File: src/rtl/seven_seg_scanner_pkg.sv
// Purpose : shared constants and types for the seven-segment scanner.
// Latency : n/a (package only).
// Backpr. : n/a.
// Contents: segment table (active-low {g,f,e,d,c,b,a}), blank/off constants,
//           scanner FSM state type, default blanking length.
package seven_seg_scanner_pkg;

   localparam int         BLANK_CYCLES_DEF = 4;
   localparam logic [6:0] SEG_OFF          = 7'h7F;
   localparam logic [3:0] AN_OFF           = 4'hF;

   typedef enum logic {
      ST_BLANK = 1'b0,
      ST_DRIVE = 1'b1
   } scan_state_t;

   // Index is the hex value; glyphs 0-9, A, b, C, d, E, F.
   localparam logic [6:0] SEG_TABLE [16] = '{
      7'h40, 7'h79, 7'h24, 7'h30, 7'h19, 7'h12, 7'h02, 7'h78,
      7'h00, 7'h10, 7'h08, 7'h03, 7'h46, 7'h21, 7'h06, 7'h0E
   };

endpackage

File: src/rtl/seg7_hex_decoder.sv
// Purpose : hex nibble to active-low seven-segment pattern.
// Latency : combinational.
// Backpr. : none.
// Ports   : hex_i - 4-bit value; seg_o - {g,f,e,d,c,b,a}, active-low.
module seg7_hex_decoder
   import seven_seg_scanner_pkg::*;
(
   input  logic [3:0] hex_i,
   output logic [6:0] seg_o
);

   assign seg_o = SEG_TABLE[hex_i];

endmodule

File: src/rtl/seven_seg_scanner.sv
// Purpose : 4-digit multiplexed seven-segment driver with anode blanking,
//           leading-zero suppression and frame-aligned digit updates.
// Latency : refresh_count change at edge N -> anodes off after N+1 -> new
//           digit after N+1+BLANK_CYCLES; load commits at next 3->0 boundary.
// Backpr. : none; load is never refused, a newer load overwrites a pending one.
// Ports   : clk/rst_n (async active-low); refresh_count digit select;
//           digits_in/dp_in/load capture request; load_ack commit pulse;
//           an/seg/dp registered active-low display drives.
module seven_seg_scanner
   import seven_seg_scanner_pkg::*;
#(
   parameter int BLANK_CYCLES = BLANK_CYCLES_DEF,
   parameter bit LZ_SUPPRESS  = 1'b1
)
(
   input  logic        clk,
   input  logic        rst_n,
   input  logic [1:0]  refresh_count,
   input  logic [15:0] digits_in,
   input  logic [3:0]  dp_in,
   input  logic        load,
   output logic        load_ack,
   output logic [3:0]  an,
   output logic [6:0]  seg,
   output logic        dp
);

   localparam int CW = (BLANK_CYCLES < 1) ? 1 : $clog2(BLANK_CYCLES + 1);

   scan_state_t     state_q;
   logic [CW-1:0]   cnt_q;
   logic [1:0]      prev_q;
   logic [15:0]     act_dig_q, act_dig_d, pend_dig_q, pend_dig_d;
   logic [3:0]      act_dp_q, act_dp_d, pend_dp_q, pend_dp_d;
   logic            pend_q, pend_d;
   logic            ack_q, ack_d;
   logic [3:0]      an_q;
   logic [6:0]      seg_q;
   logic            dp_q;

   logic            change;
   logic            frame_bnd;
   logic            blanking;
   logic [3:0]      sup;
   logic [3:0]      cur_hex;
   logic [6:0]      dec_seg;

   assign change    = (refresh_count != prev_q);
   assign frame_bnd = (prev_q == 2'd3) && (refresh_count == 2'd0);
   // Outputs stay dark only while the counter is still short of the target,
   // so the digit appears on the same edge the FSM moves to DRIVE.
   assign blanking  = (state_q == ST_BLANK) && (cnt_q < CW'(BLANK_CYCLES));
   assign cur_hex   = act_dig_q[{prev_q, 2'b00} +: 4];

   seg7_hex_decoder u_dec (
      .hex_i (cur_hex),
      .seg_o (dec_seg)
   );

   // Suppression ripples down from the most significant digit; a lit
   // decimal point stops the ripple.
   always_comb begin
      sup[3] = LZ_SUPPRESS && (act_dig_q[15:12] == 4'd0) && !act_dp_q[3];
      sup[2] = sup[3] && (act_dig_q[11:8] == 4'd0) && !act_dp_q[2];
      sup[1] = sup[2] && (act_dig_q[7:4] == 4'd0) && !act_dp_q[1];
      sup[0] = 1'b0;
   end

   // Pending/active digit registers: active only moves at a frame boundary.
   always_comb begin
      act_dig_d  = act_dig_q;
      act_dp_d   = act_dp_q;
      pend_dig_d = pend_dig_q;
      pend_dp_d  = pend_dp_q;
      pend_d     = pend_q;
      ack_d      = 1'b0;
      if (frame_bnd && load) begin
         act_dig_d = digits_in;
         act_dp_d  = dp_in;
         pend_d    = 1'b0;
         ack_d     = 1'b1;
      end else if (frame_bnd && pend_q) begin
         act_dig_d = pend_dig_q;
         act_dp_d  = pend_dp_q;
         pend_d    = 1'b0;
         ack_d     = 1'b1;
      end else if (load) begin
         pend_dig_d = digits_in;
         pend_dp_d  = dp_in;
         pend_d     = 1'b1;
      end
   end

   always_ff @(posedge clk or negedge rst_n) begin
      if (!rst_n) begin
         prev_q     <= 2'd0;
         act_dig_q  <= '0;
         act_dp_q   <= '0;
         pend_dig_q <= '0;
         pend_dp_q  <= '0;
         pend_q     <= 1'b0;
         ack_q      <= 1'b0;
      end else begin
         prev_q     <= refresh_count;
         act_dig_q  <= act_dig_d;
         act_dp_q   <= act_dp_d;
         pend_dig_q <= pend_dig_d;
         pend_dp_q  <= pend_dp_d;
         pend_q     <= pend_d;
         ack_q      <= ack_d;
      end
   end

   // Scan FSM with registered display outputs.
   always_ff @(posedge clk or negedge rst_n) begin
      if (!rst_n) begin
         state_q <= ST_BLANK;
         cnt_q   <= '0;
         an_q    <= AN_OFF;
         seg_q   <= SEG_OFF;
         dp_q    <= 1'b1;
      end else begin
         if (blanking) begin
            an_q  <= AN_OFF;
            seg_q <= SEG_OFF;
            dp_q  <= 1'b1;
         end else begin
            an_q  <= ~(4'b0001 << prev_q);
            seg_q <= sup[prev_q] ? SEG_OFF : dec_seg;
            dp_q  <= ~act_dp_q[prev_q];
         end
         case (state_q)
            ST_BLANK: begin
               if (change) begin
                  cnt_q <= '0;
               end else if (cnt_q == CW'(BLANK_CYCLES)) begin
                  state_q <= ST_DRIVE;
               end else begin
                  cnt_q <= cnt_q + CW'(1);
               end
            end
            ST_DRIVE: begin
               if (change) begin
                  state_q <= ST_BLANK;
                  cnt_q   <= '0;
               end
            end
            default: begin
               state_q <= ST_BLANK;
               cnt_q   <= '0;
            end
         endcase
      end
   end

   assign an       = an_q;
   assign seg      = seg_q;
   assign dp       = dp_q;
   assign load_ack = ack_q;

endmodule

File: config.mk
export PLATFORM = ihp-sg13g2
export DESIGN_NAME = seven_seg_scanner
export DESIGN_NICKNAME = d
export VERILOG_FILES = /design/src/rtl/seven_seg_scanner_pkg.sv /design/src/rtl/seg7_hex_decoder.sv /design/src/rtl/seven_seg_scanner.sv
export SDC_FILE = /design/constraint.sdc
export NUM_CORES = 1
export LEC_CHECK = 0
export ABC_CLOCK_PERIOD_IN_PS = 2900
export BUFFER_PORTS_ARGS = -buffer_cell sg13g2_buf_2
export CAP_MARGIN = 0
export CORE_ASPECT_RATIO = 0.5
export CORE_MARGIN = 24
export CORE_UTILIZATION = 60
export DETAILED_ROUTE_END_ITERATION = 10
export PLACE_DENSITY = 0.86
export SLEW_MARGIN = 20
export SYNTH_ARGS = -nofsm -noshare
export SYNTH_HDL_FRONTEND = slang
export SYNTH_SLANG_ARGS = --single-unit
File: constraint.sdc
create_clock -name clk -period 2.9 [get_ports clk]
set_input_delay 0 -clock clk [delete_from_list [all_inputs] [get_ports clk]]
set_output_delay 0 -clock clk [all_outputs]
set_load 0.1 [all_outputs]
==> results of run 1 <==
-- cells in the final DEF, fill, tap and decap left out, types with 2 or more instances in the layout --
cell and instances:
nand2_1 6, mux2_1 20, and2_1 11, dlygate4sd3_1 23
buf_2 37, nor2b_1 4, dfrbpq_1 60, inv_1 20
buf_1 29, mux4_1 5, o21ai_1 24, xnor2_1 4
xor2_1 2, nor2_1 13, inv_8 2, nor4_1 4
a21oi_1 3, or4_1 3, a22oi_1 40, nand2b_1 2
buf_8 16, a221oi_1 6, nor3_1 5
-- through the flow --
step	hold slack [ps]	utilization (%)	area (um^2)	total power, mW	cells
floorplan	32.2	-	5260	1.57	253
global placement	123	69.1	5520	1.64	302
detailed placement	122	69.1	5520	1.67	302
CTS	24.0	79.0	6310	2.34	346
global route	23.8	79.0	6310	2.44	346
finish	40.8	79.0	6310	2.35	346
-- cells by family after synthesis --
logic type / after synthesis
simple gates: 53
buf+inv: 35
xor+xnor: 6
flops: 60
mux: 25
compound gates: 74
-- worst max-delay path by stage --
stage / startpoint / to / slack (ps) / depth (start not counted)
final: prev_q[1]$_DFF_PN0_ / act_dig_q[3]$_DFFE_PN0P_ / 1220 / 8
after global routing: prev_q[1]$_DFF_PN0_ / act_dig_q[7]$_DFFE_PN0P_ / 1110 / 8
after CTS: prev_q[1]$_DFF_PN0_ / act_dig_q[3]$_DFFE_PN0P_ / 1250 / 8
after detailed placement: prev_q[1]$_DFF_PN0_ / act_dig_q[3]$_DFFE_PN0P_ / 1300 / 8
after global placement: prev_q[1]$_DFF_PN0_ / pend_dig_q[9]$_DFFE_PN0P_ / 1390 / 6
after floorplan: prev_q[0]$_DFF_PN0_ / act_dig_q[10]$_DFFE_PN0P_ / 1800 / 7
-- layout make-up --
type	instances	area (um^2)	area share, %
clock buffer	17	392	6.21
clock inverter	4	21.8	0.345
inverter	18	123	1.96
multi-input combinational	158	1910	30.3
sequential	60	2940	46.6
timing repair buffer	89	922	14.6
-- cells in the mapped netlist, types with 2 or more instances --
cell type   n  share of area (%)
xnor2_1     4                1.1
nand2b_1    2               0.35
a22oi_1    40                8.3
or4_1       3               0.83
nor2b_1     4               0.69
buf_8       4                1.8
nand2_1     6               0.83
mux4_1      5                3.6
buf_1       4               0.55
inv_8       2               0.69
dfrbpq_1   60                 56
inv_1      16                1.7
a221oi_1    6                1.7
buf_16      2                1.7
mux2_1     20                6.9
nor3_1      5               0.86
and2_1     11                1.9
nor2_1     13                1.8
nor4_1      4               0.83
buf_2       6                1.0
xor2_1      2               0.55
a21oi_1     3               0.52
o21ai_1    24                4.1
-- power groups by stage --
| stage | logic, mW | registers, mW | clock network, mW |
|---|---|---|---|
| 5_1_grt | 0.356 | 1.38 | 0.697 |
| 4_1_cts | 0.317 | 1.37 | 0.657 |
| 2_1_floorplan | 0.235 | 1.34 | 0 |
| 6_report | 0.328 | 1.37 | 0.652 |
| 3_5_place_dp | 0.294 | 1.38 | 0 |
| 3_3_place_gp | 0.274 | 1.37 | 0 |
-- routing by layer --
metal	routed length, um	track usage [%]	vias up
Metal4	742	0.340	5
Metal3	4480	10.6	135
Metal5	42	0	-
Metal2	5260	19.6	1111
Metal1	-	-	1171
-- worst reg2reg max path: cells and delay by family, from the launching register on --
kind / cells / stage delay (ps)
AOI/OAI and AO/OA: 2 / 200
DFF: 1 / 200
and+or+nand+nor: 2 / 400
buffers and inverters: 4 / 760
-- what timing repair did --
item,CTS,global route
hold buffers,23,0
endpoints found under the hold margin,49,0
endpoints found under the setup margin,0,0
-- state kept, by name, summed over array words and instances, names as in the netlist, 2 cells and up --
name,cells
act_dig_q,16
act_dp_q,4
an,4
cnt_q,3
pend_dig_q,16
pend_dp_q,4
prev_q,2
seg,7
==> results.py, run 1 <==
metrics = {
    "run_status": {
        "outcome": "finished, violations left",
        "violations": "max-fanout violations",
    },
    "critical_path": {
        "reg2reg_depth": 8,
        "r2r_end": "act_dig_q[3]$_DFFE_PN0P_",
        "cpPeakStageDelay_ps": 320,
        "crit_buf_inv": 4,
        "cp_top_family": "buffers and inverters",
        "cp_data_required_time_ps": 3090,
        "r2r-start": "prev_q[1]$_DFF_PN0_",
        "start_kind": "flop",
        "crit_top_cell": "buf_1",
        "crit_type": "flop to flop",
        "crit_path_cell_trace": "buf_1, inv_8, or4_1, buf_1, nor2_2, buf_1, a22oi_1, o21ai_1",
        "worstPathArrival_ps": 1870,
        "r2r_setup_slack_ps": 1220,
        "crit_fanout": 8,
        "critPathSlowestCell": "buf_1",
        "worst_setup_path_end_kind": "flop",
    },
    "timing": {
        "period_share_pct": 57.9,
        "max-slew-margin-rel_pct": 85.4,
        "tightest_slew_ps": 367,
        "fin_ws_ps": 1220,
        "slew_violations": 0,
        "fin_worst_skew_ps": 3.11,
        "max_clock_freq_mhz": 595,
        "post-route-min-period_ps": 1680,
        "drv_fanout": 1,
        "finalHoldViolCount": 0,
        "rsz0062_at_grt": "no",
        "setup_viol": 0,
        "fin_tns_setup_ps": 0,
    },
    "power": {
        "p_sw_share_pct": 21.2,
        "switching_power_mw": 0.499,
        "max-vdd-ir-drop_mv": 3.52,
        "combinationalPowerShare_pct": 13.9,
        "leakage_nw": 161,
        "powerDensity_nw_per_um2": 373,
        "power_frac_seq_pct": 58.4,
        "p_int_mw": 1.85,
        "clkPwrFrac_pct": 27.7,
    },
    "route": {
        "first_pass_iters": 4,
        "ant_nets": 0,
        "wl_per_cell_um": 30.4,
        "drc": 0,
        "vias": 2422,
        "drtIter0Drc": 249,
        "routed_wl_um": 10500,
        "via_per_inst": 7.00,
    },
    "grt": {
        "first_global_vias": 2497,
        "grt_overflow": 0,
        "grt_antenna_before_repair": 0,
        "grt_pass1_wl_um": 16800,
        "grt_usage_pct": 7.29,
        "grt_max_degree": 17,
    },
    "cells_and_area": {
        "nNetsFinal": 369,
        "areaGrowthSynthToFinish_pct": 20.0,
        "drive_above_1_share_pct": 17.1,
        "num_antenna_cells": 0,
        "nFillCells": 275,
    },
    "logic_synthesis": {
        "yosysUniqueCellTypes": 30,
        "synthSimpleGateAreaFrac_pct": 9.32,
        "ys_seq_area_share_pct": 55.9,
        "synth_xor_area_share_pct": 1.66,
        "synth_comb_area_leader": "compound AO/OA/AOI/OAI gates",
        "ys_warn_count": 1,
        "synth.mux.area_fraction_pct": 10.5,
        "synth-seq-cells": 60,
        "synth-compound-area-share_pct": 14.8,
        "ys.flop_type": "dfrbpq_1",
        "syn_nets": 278,
        "syn_area_um2": 5260,
        "avgSynthCellArea_um2": 20.8,
        "syn_inst": 253,
    },
    "clocking": {
        "cts.sinks": 60,
        "cts-resized-gates": 0,
        "cts_root_buf": "buf_4",
        "numCtsBuffers": 17,
        "tritoncts": "built",
        "clk_latency_ps": 330,
        "clockBufferDepth": 2,
        "path_clk_slew_ps": 30,
        "cts_post_setup_buffers_inserted": 0,
        "htreeDepth": 4,
    },
    "placed_design": {
        "place.gp.congestion": 0.464,
        "port_buffers": 37,
        "pre_cts_ws_ps": 1300,
        "hpwlAfterDp_um": 7200,
    },
    "die": {
        "die_h_um": 114,
        "io_pins": 38,
        "tap_cells": 0,
        "initial_core_util_pct": 65.8,
        "row_count": 16,
        "coreArea_um2": 7980,
        "fp.dieW_um": 180,
        "dieArea_um2": 20600,
    },
    "min_path": {
        "hp-class": "input port to flop",
        "hold_start": "load",
        "hold_end": "act_dp_q[3]$_DFFE_PN0P_",
        "whs_path_depth": 3,
    },
    "job": {
        "maxCapViolCount": 0,
    },
}
(Power assumes the default switching activity.)
==> inputs of run 2 (changes only) <==
--- a/config.mk
+++ b/config.mk
@@ -5,14 +5,15 @@
 export SDC_FILE = /design/constraint.sdc
 export NUM_CORES = 1
 export LEC_CHECK = 0
-export ABC_CLOCK_PERIOD_IN_PS = 2900
+export ABC_AREA = 1
+export ABC_CLOCK_PERIOD_IN_PS = 1360
 export BUFFER_PORTS_ARGS = -buffer_cell sg13g2_buf_2
 export CAP_MARGIN = 0
 export CORE_ASPECT_RATIO = 0.5
 export CORE_MARGIN = 24
-export CORE_UTILIZATION = 60
+export CORE_UTILIZATION = 52
 export DETAILED_ROUTE_END_ITERATION = 10
-export PLACE_DENSITY = 0.86
+export PLACE_DENSITY = 0.78
 export SLEW_MARGIN = 20
 export SYNTH_ARGS = -nofsm -noshare
 export SYNTH_HDL_FRONTEND = slang
==> constraint.sdc (replaced) <==
create_clock -name clk -period 1.36 [get_ports clk]
set_input_delay 0 -clock clk [delete_from_list [all_inputs] [get_ports clk]]
set_output_delay 0 -clock clk [all_outputs]
set_load 0.1 [all_outputs]
==> results.py, run 2 <==
metrics = {
    "route": {
        "wl_per_cell_um": 22.4,
        "ant_nets": 0,
        "drc": 0,
        "via_per_inst": 5.78,
        "first_pass_iters": 4,
        "vias": 2661,
        "drtIter0Drc": 185,
        "routed_wl_um": 10300,
    },
    "run_status": {
        "violations": "max-fanout violations",
        "outcome": "finished, violations left",
    },
    "cells_and_area": {
        "areaGrowthSynthToFinish_pct": 28.1,
        "nFillCells": 446,
        "final_util_pct": 71.0,
        "drive_above_1_share_pct": 19.8,
        "mostFrequentLayoutCell": "inv_1",
        "num_antenna_cells": 0,
        "nNetsFinal": 483,
        "final_area_um2": 6980,
        "final_cell_mix": "inv_1 (69), o21ai_1 (66), dfrbpq_1 (58)",
    },
    "timing": {
        "max-slew-margin-rel_pct": 90.7,
        "slew_violations": 0,
        "fin_worst_skew_ps": 5.15,
        "setup_viol": 0,
        "drv_fanout": 1,
        "fin_tns_setup_ps": 0,
        "tightest_slew_ps": 233,
        "post-route-min-period_ps": 1210,
        "rsz0062_at_grt": "no",
        "finalHoldViolCount": 0,
        "whs_ps": 203,
        "period_share_pct": 88.8,
        "max_clock_freq_mhz": 828,
    },
    "grt": {
        "grt_max_degree": 17,
        "first_global_vias": 2772,
        "grt_antenna_before_repair": 0,
        "grt_usage_pct": 6.48,
        "grt_pass1_wl_um": 17000,
        "grt_overflow": 0,
    },
    "min_path": {
        "hp-class": "input port to flop",
    },
    "logic_synthesis": {
        "syn_nets": 388,
        "yosysUniqueCellTypes": 24,
        "yosysMostFrequentCell": "o21ai_1",
        "yosys.area.top_type": "dfrbpq_1",
        "syn_inst": 363,
        "yosys.area.top_type_share_pct": 54.0,
        "ys.flop_type": "dfrbpq_1",
        "synth-seq-cells": 60,
        "avgSynthCellArea_um2": 15.0,
        "ys_warn_count": 1,
        "synth.area.top_cells": "dfrbpq_1 (54%), o21ai_1 (11%), nand2_1 (7.1%)",
        "ys_seq_area_share_pct": 54.0,
        "netlist_top_cells_count": "o21ai_1 (66), inv_1 (65), dfrbpq_1 (60)",
        "syn_area_um2": 5450,
    },
    "die": {
        "row_count": 18,
        "tap_cells": 0,
        "die_h_um": 120,
        "io_pins": 38,
        "dieArea_um2": 23200,
        "fp.dieW_um": 193,
        "coreArea_um2": 9830,
        "initial_core_util_pct": 55.4,
    },
    "critical_path": {
        "crit_type": "flop to flop",
        "critPathSlowestCell": "dfrbpq_2",
        "cp_data_required_time_ps": 1520,
        "cpPeakStageDelay_ps": 240,
        "worst_setup_path_end_kind": "flop",
        "cp_top_family": "simple AND/OR/NAND/NOR gates",
        "start_kind": "flop",
        "worstPathArrival_ps": 1370,
        "crit_buf_inv": 2,
        "crit_fanout": 8,
        "crit_path_cell_trace": "buf_1, nor2_2, nand2_2, nand2_2, nor2_2, buf_1, nor2_1, nand2_1, nand3_1, nor2_1",
    },
    "clocking": {
        "cts_root_buf": "buf_8",
        "tritoncts": "built",
        "clockBufferDepth": 2,
        "cts.sinks": 60,
        "htreeDepth": 4,
        "clk_latency_ps": 290,
        "path_clk_slew_ps": 30,
        "numCtsBuffers": 17,
    },
    "placed_design": {
        "place.gp.congestion": 0.495,
        "port_buffers": 37,
        "postPlaceCellArea_um2": 5810,
        "hpwlAfterDp_um": 7610,
    },
    "power": {
        "powerDensity_nw_per_um2": 808,
        "leakage_nw": 237,
        "max-vdd-ir-drop_mv": 11.6,
    },
    "job": {
        "maxCapViolCount": 0,
    },
}
-- run 2: cell types whose count changed in the layout (fill, tap and decap cells not counted), sizes merged, moves of 20 or more --
cell,change
o21ai,+42
a22oi,-39
inv,+51
nor2,+29
nand2,+54
a21oi,+22
mux2,-20
-- run 2: worst paths after layout --
check | startpoint | end | slack (ps) | cells after the start
setup / recovery | prev_q[0]$_DFF_PN0_ | seg[0]$_DFF_PN1_ | 150 | 10
hold / removal | refresh_count[1] | prev_q[1]$_DFF_PN0_ | 200 | 2
setup reg to reg | prev_q[0]$_DFF_PN0_ | seg[0]$_DFF_PN1_ | 150 | 10
hold reg to reg | pend_dig_q[13]$_DFFE_PN0P_ | pend_dig_q[13]$_DFFE_PN0P_ | 300 | 2
max in group asynchronous | rst_n | act_dig_q[13]$_DFFE_PN0P_ | 570 | 4
min in group asynchronous | rst_n | load_ack$_DFF_PN0_ | 320 | 2
-- run 2: metal layers --
layer	GRT usage (%)	up-vias	wire, um
Metal1	-	1373	-
Metal2	16.8	1210	5340
Metal3	9.94	78	4640
Metal4	0.0197	0	339
Metal5	0	-	0
-- run 2: logic make-up (layout without fill, tap and decap cells) --
logic type,count (synthesis),after routing,share of synthesized area (%)
flops,60,60,54.0
compound gates,92,92,15.4
simple gates,126,126,19.2
buf+inv,83,180,11.0
xor+xnor,2,2,0.533
-- run 2: area by class of cell --
cell class	instances	area, um^2	area share [%]
Clock buffer	17	749	10.7
Clock inverter	4	21.8	0.312
Inverter	69	401	5.75
Multi-Input combinational cell	220	1910	27.4
Sequential cell	60	2940	42.2
Timing Repair Buffer	90	951	13.6
-- run 2: metrics by stage --
stage | std cells | total power [mW] | setup slack (ps)
6_report | 460 | 5.64 | 153
5_1_grt | 460 | 5.82 | 29.0
4_1_cts | 460 | 5.66 | 77.7
3_5_place_dp | 415 | 3.20 | 92.2
3_3_place_gp | 415 | 3.17 | 165
2_1_floorplan | 363 | 3.05 | 399
-- run 2: what timing repair did --
action,in CTS,in global routing
resized for setup,0,2
endpoints found under the hold margin,31,0
hold buffers,24,0
setup endpoints to repair,0,25
setup buffers,0,0
-- run 2: power breakdown --
group | internal, mW | switching [mW]
Sequential | 2.64 | 0.0914
Clock | 1.76 | 0.637
Combinational | 0.205 | 0.296
Total | 4.61 | 1.02
==> inputs of run 3 (changes only) <==
--- a/config.mk
+++ b/config.mk
@@ -14,6 +14,7 @@
 export CORE_UTILIZATION = 52
 export DETAILED_ROUTE_END_ITERATION = 10
 export PLACE_DENSITY = 0.78
+export REMOVE_ABC_BUFFERS = 1
 export SLEW_MARGIN = 20
 export SYNTH_ARGS = -nofsm -noshare
 export SYNTH_HDL_FRONTEND = slang
==> results.py, run 3 (same netlist as run 2, synthesis figures left out) <==
metrics = {
    "grt": {
        "first_global_vias": 2753,
        "grt_antenna_before_repair": 0,
        "grt_max_degree": 17,
        "grt_pass1_wl_um": 16000,
        "grt_overflow": 0,
        "grtUsagemetal3_pct": 10.2,
        "grt_use_metal4_pct": 0.0985,
        "grt_usage_pct": 6.08,
        "use_metal2_pct": 14.5,
        "top_usage_layer": "Metal2",
    },
    "route": {
        "drtIter0Drc": 216,
        "ant_nets": 0,
        "via_per_inst": 5.78,
        "vias": 2693,
        "drc": 0,
        "wl_per_cell_um": 21.0,
        "routed_wl_um": 9780,
        "first_pass_iters": 5,
    },
    "cells_and_area": {
        "final_area_um2": 7000,
        "final_cell_mix": "inv_1 (69), o21ai_1 (66), dfrbpq_1 (58)",
        "nNetsFinal": 489,
        "areaGrowthSynthToFinish_pct": 28.5,
        "num_antenna_cells": 0,
        "final_util_pct": 71.2,
        "mostFrequentLayoutCell": "inv_1",
        "drive_above_1_share_pct": 18.2,
    },
    "placed_design": {
        "hpwlAfterDp_um": 6910,
        "pre_cts_ws_ps": 112,
        "place.gp.congestion": 0.484,
        "postPlaceCellArea_um2": 5840,
        "port_buffers": 37,
    },
    "critical_path": {
        "cp_data_required_time_ps": 1510,
        "r2r-start": "prev_q[1]$_DFF_PN0_",
        "crit_end": "act_dig_q[2]$_DFFE_PN0P_",
        "crit_fanout": 8,
        "r2r_end": "act_dig_q[2]$_DFFE_PN0P_",
        "crit_path_start": "prev_q[1]$_DFF_PN0_",
        "worstPathArrival_ps": 1350,
        "start_kind": "flop",
        "worst_setup_path_end_kind": "flop",
        "r2r_setup_slack_ps": 160,
        "reg2reg_depth": 7,
        "crit_type": "flop to flop",
    },
    "min_path": {
        "hp-class": "input port to asynchronous set/reset pin",
    },
    "die": {
        "initial_core_util_pct": 55.4,
        "fp.dieW_um": 193,
        "row_count": 18,
        "tap_cells": 0,
        "io_pins": 38,
        "die_h_um": 120,
        "coreArea_um2": 9830,
        "dieArea_um2": 23200,
    },
    "power": {
        "switching_power_mw": 1.02,
        "p_sw_share_pct": 18.0,
        "p_int_mw": 4.61,
        "combinationalPowerShare_pct": 8.9,
        "leakage_nw": 240,
        "max-vdd-ir-drop_mv": 9.17,
        "clkPwrFrac_pct": 42.6,
        "power_frac_seq_pct": 48.5,
        "powerDensity_nw_per_um2": 804,
    },
    "timing": {
        "fin_ws_ps": 156,
        "drv_fanout": 1,
        "fin_worst_skew_ps": 8.65,
        "fin_tns_setup_ps": 0,
        "tightest_slew_ps": 223,
        "period_share_pct": 88.6,
        "setup_viol": 0,
        "post-route-min-period_ps": 1200,
        "slew_violations": 0,
        "whs_ps": 70.0,
        "rsz0062_at_grt": "no",
        "max_clock_freq_mhz": 830,
        "max-slew-margin-rel_pct": 91.1,
        "finalHoldViolCount": 0,
    },
    "clocking": {
        "clk_latency_ps": 290,
        "numCtsBuffers": 17,
        "htreeDepth": 4,
        "tritoncts": "built",
        "cts.sinks": 60,
        "path_clk_slew_ps": 30,
        "cts_root_buf": "buf_8",
        "clockBufferDepth": 2,
    },
    "job": {
        "maxCapViolCount": 0,
    },
    "run_status": {
        "outcome": "finished, violations left",
        "violations": "max-fanout violations",
    },
}
-- run 3: layout make-up --
class	instances	area, um^2
fillers	424	2830
repair buffers	96	974
multi-input cells	220	1910
flip-flops and latches	60	2940
clock buffers	17	749
inverters	69	401
clock inverters	4	21.8
-- run 3: worst min path at each step --
stage | endpoint | slack, ps
2_1_floorplan | prev_q[0]$_DFF_PN0_ | 30
3_5_place_dp | prev_q[0]$_DFF_PN0_ | 110
4_1_cts | dp$_DFF_PN1_ | 50
5_1_grt | dp$_DFF_PN1_ | 70
6_report | dp$_DFF_PN1_ | 70
3_3_place_gp | prev_q[0]$_DFF_PN0_ | 110
-- run 3: routing by layer --
layer   vias to the layer above  wire (um)
Metal1                     1387          -
Metal2                     1224       4870
Metal3                       78       4580
Metal4                        4        316
Metal5                        -         12
-- run 3: what timing repair did --
| item | 4_1_cts | 5_1_grt |
|---|---|---|
| setup buffers | 0 | 1 |
| endpoints found under the hold margin | 28 | 0 |
| gates resized for setup | 0 | 3 |
| hold buffers | 23 | 0 |
| endpoints found under the setup margin | 0 | 38 |
-- run 3: power by group through the flow --
| stage | clock, mW | sequential [mW] | combinational, mW |
|---|---|---|---|
| CTS | 2.43 | 2.73 | 0.494 |
| global placement | 0 | 2.74 | 0.431 |
| floorplan | 0 | 2.72 | 0.305 |
| finish | 2.40 | 2.73 | 0.503 |
| global route | 2.51 | 2.75 | 0.562 |
| detailed placement | 0 | 2.74 | 0.444 |
-- run 3: per-stage QoR --
stage / power (mW) / std cells
after floorplan: 3.02 / 349
after global placement: 3.17 / 421
after detailed placement: 3.19 / 421
after CTS: 5.65 / 465
after global routing: 5.82 / 466
final: 5.63 / 466
-- run 3: critical path, cell delays in order, from the launching register on --
cell and delay, ps:
dfrbpq_2 270, nand2b_1 100, nor2_2 110, inv_1 80, nor2b_2 170, buf_1 190, o21ai_1 90, o21ai_1 50
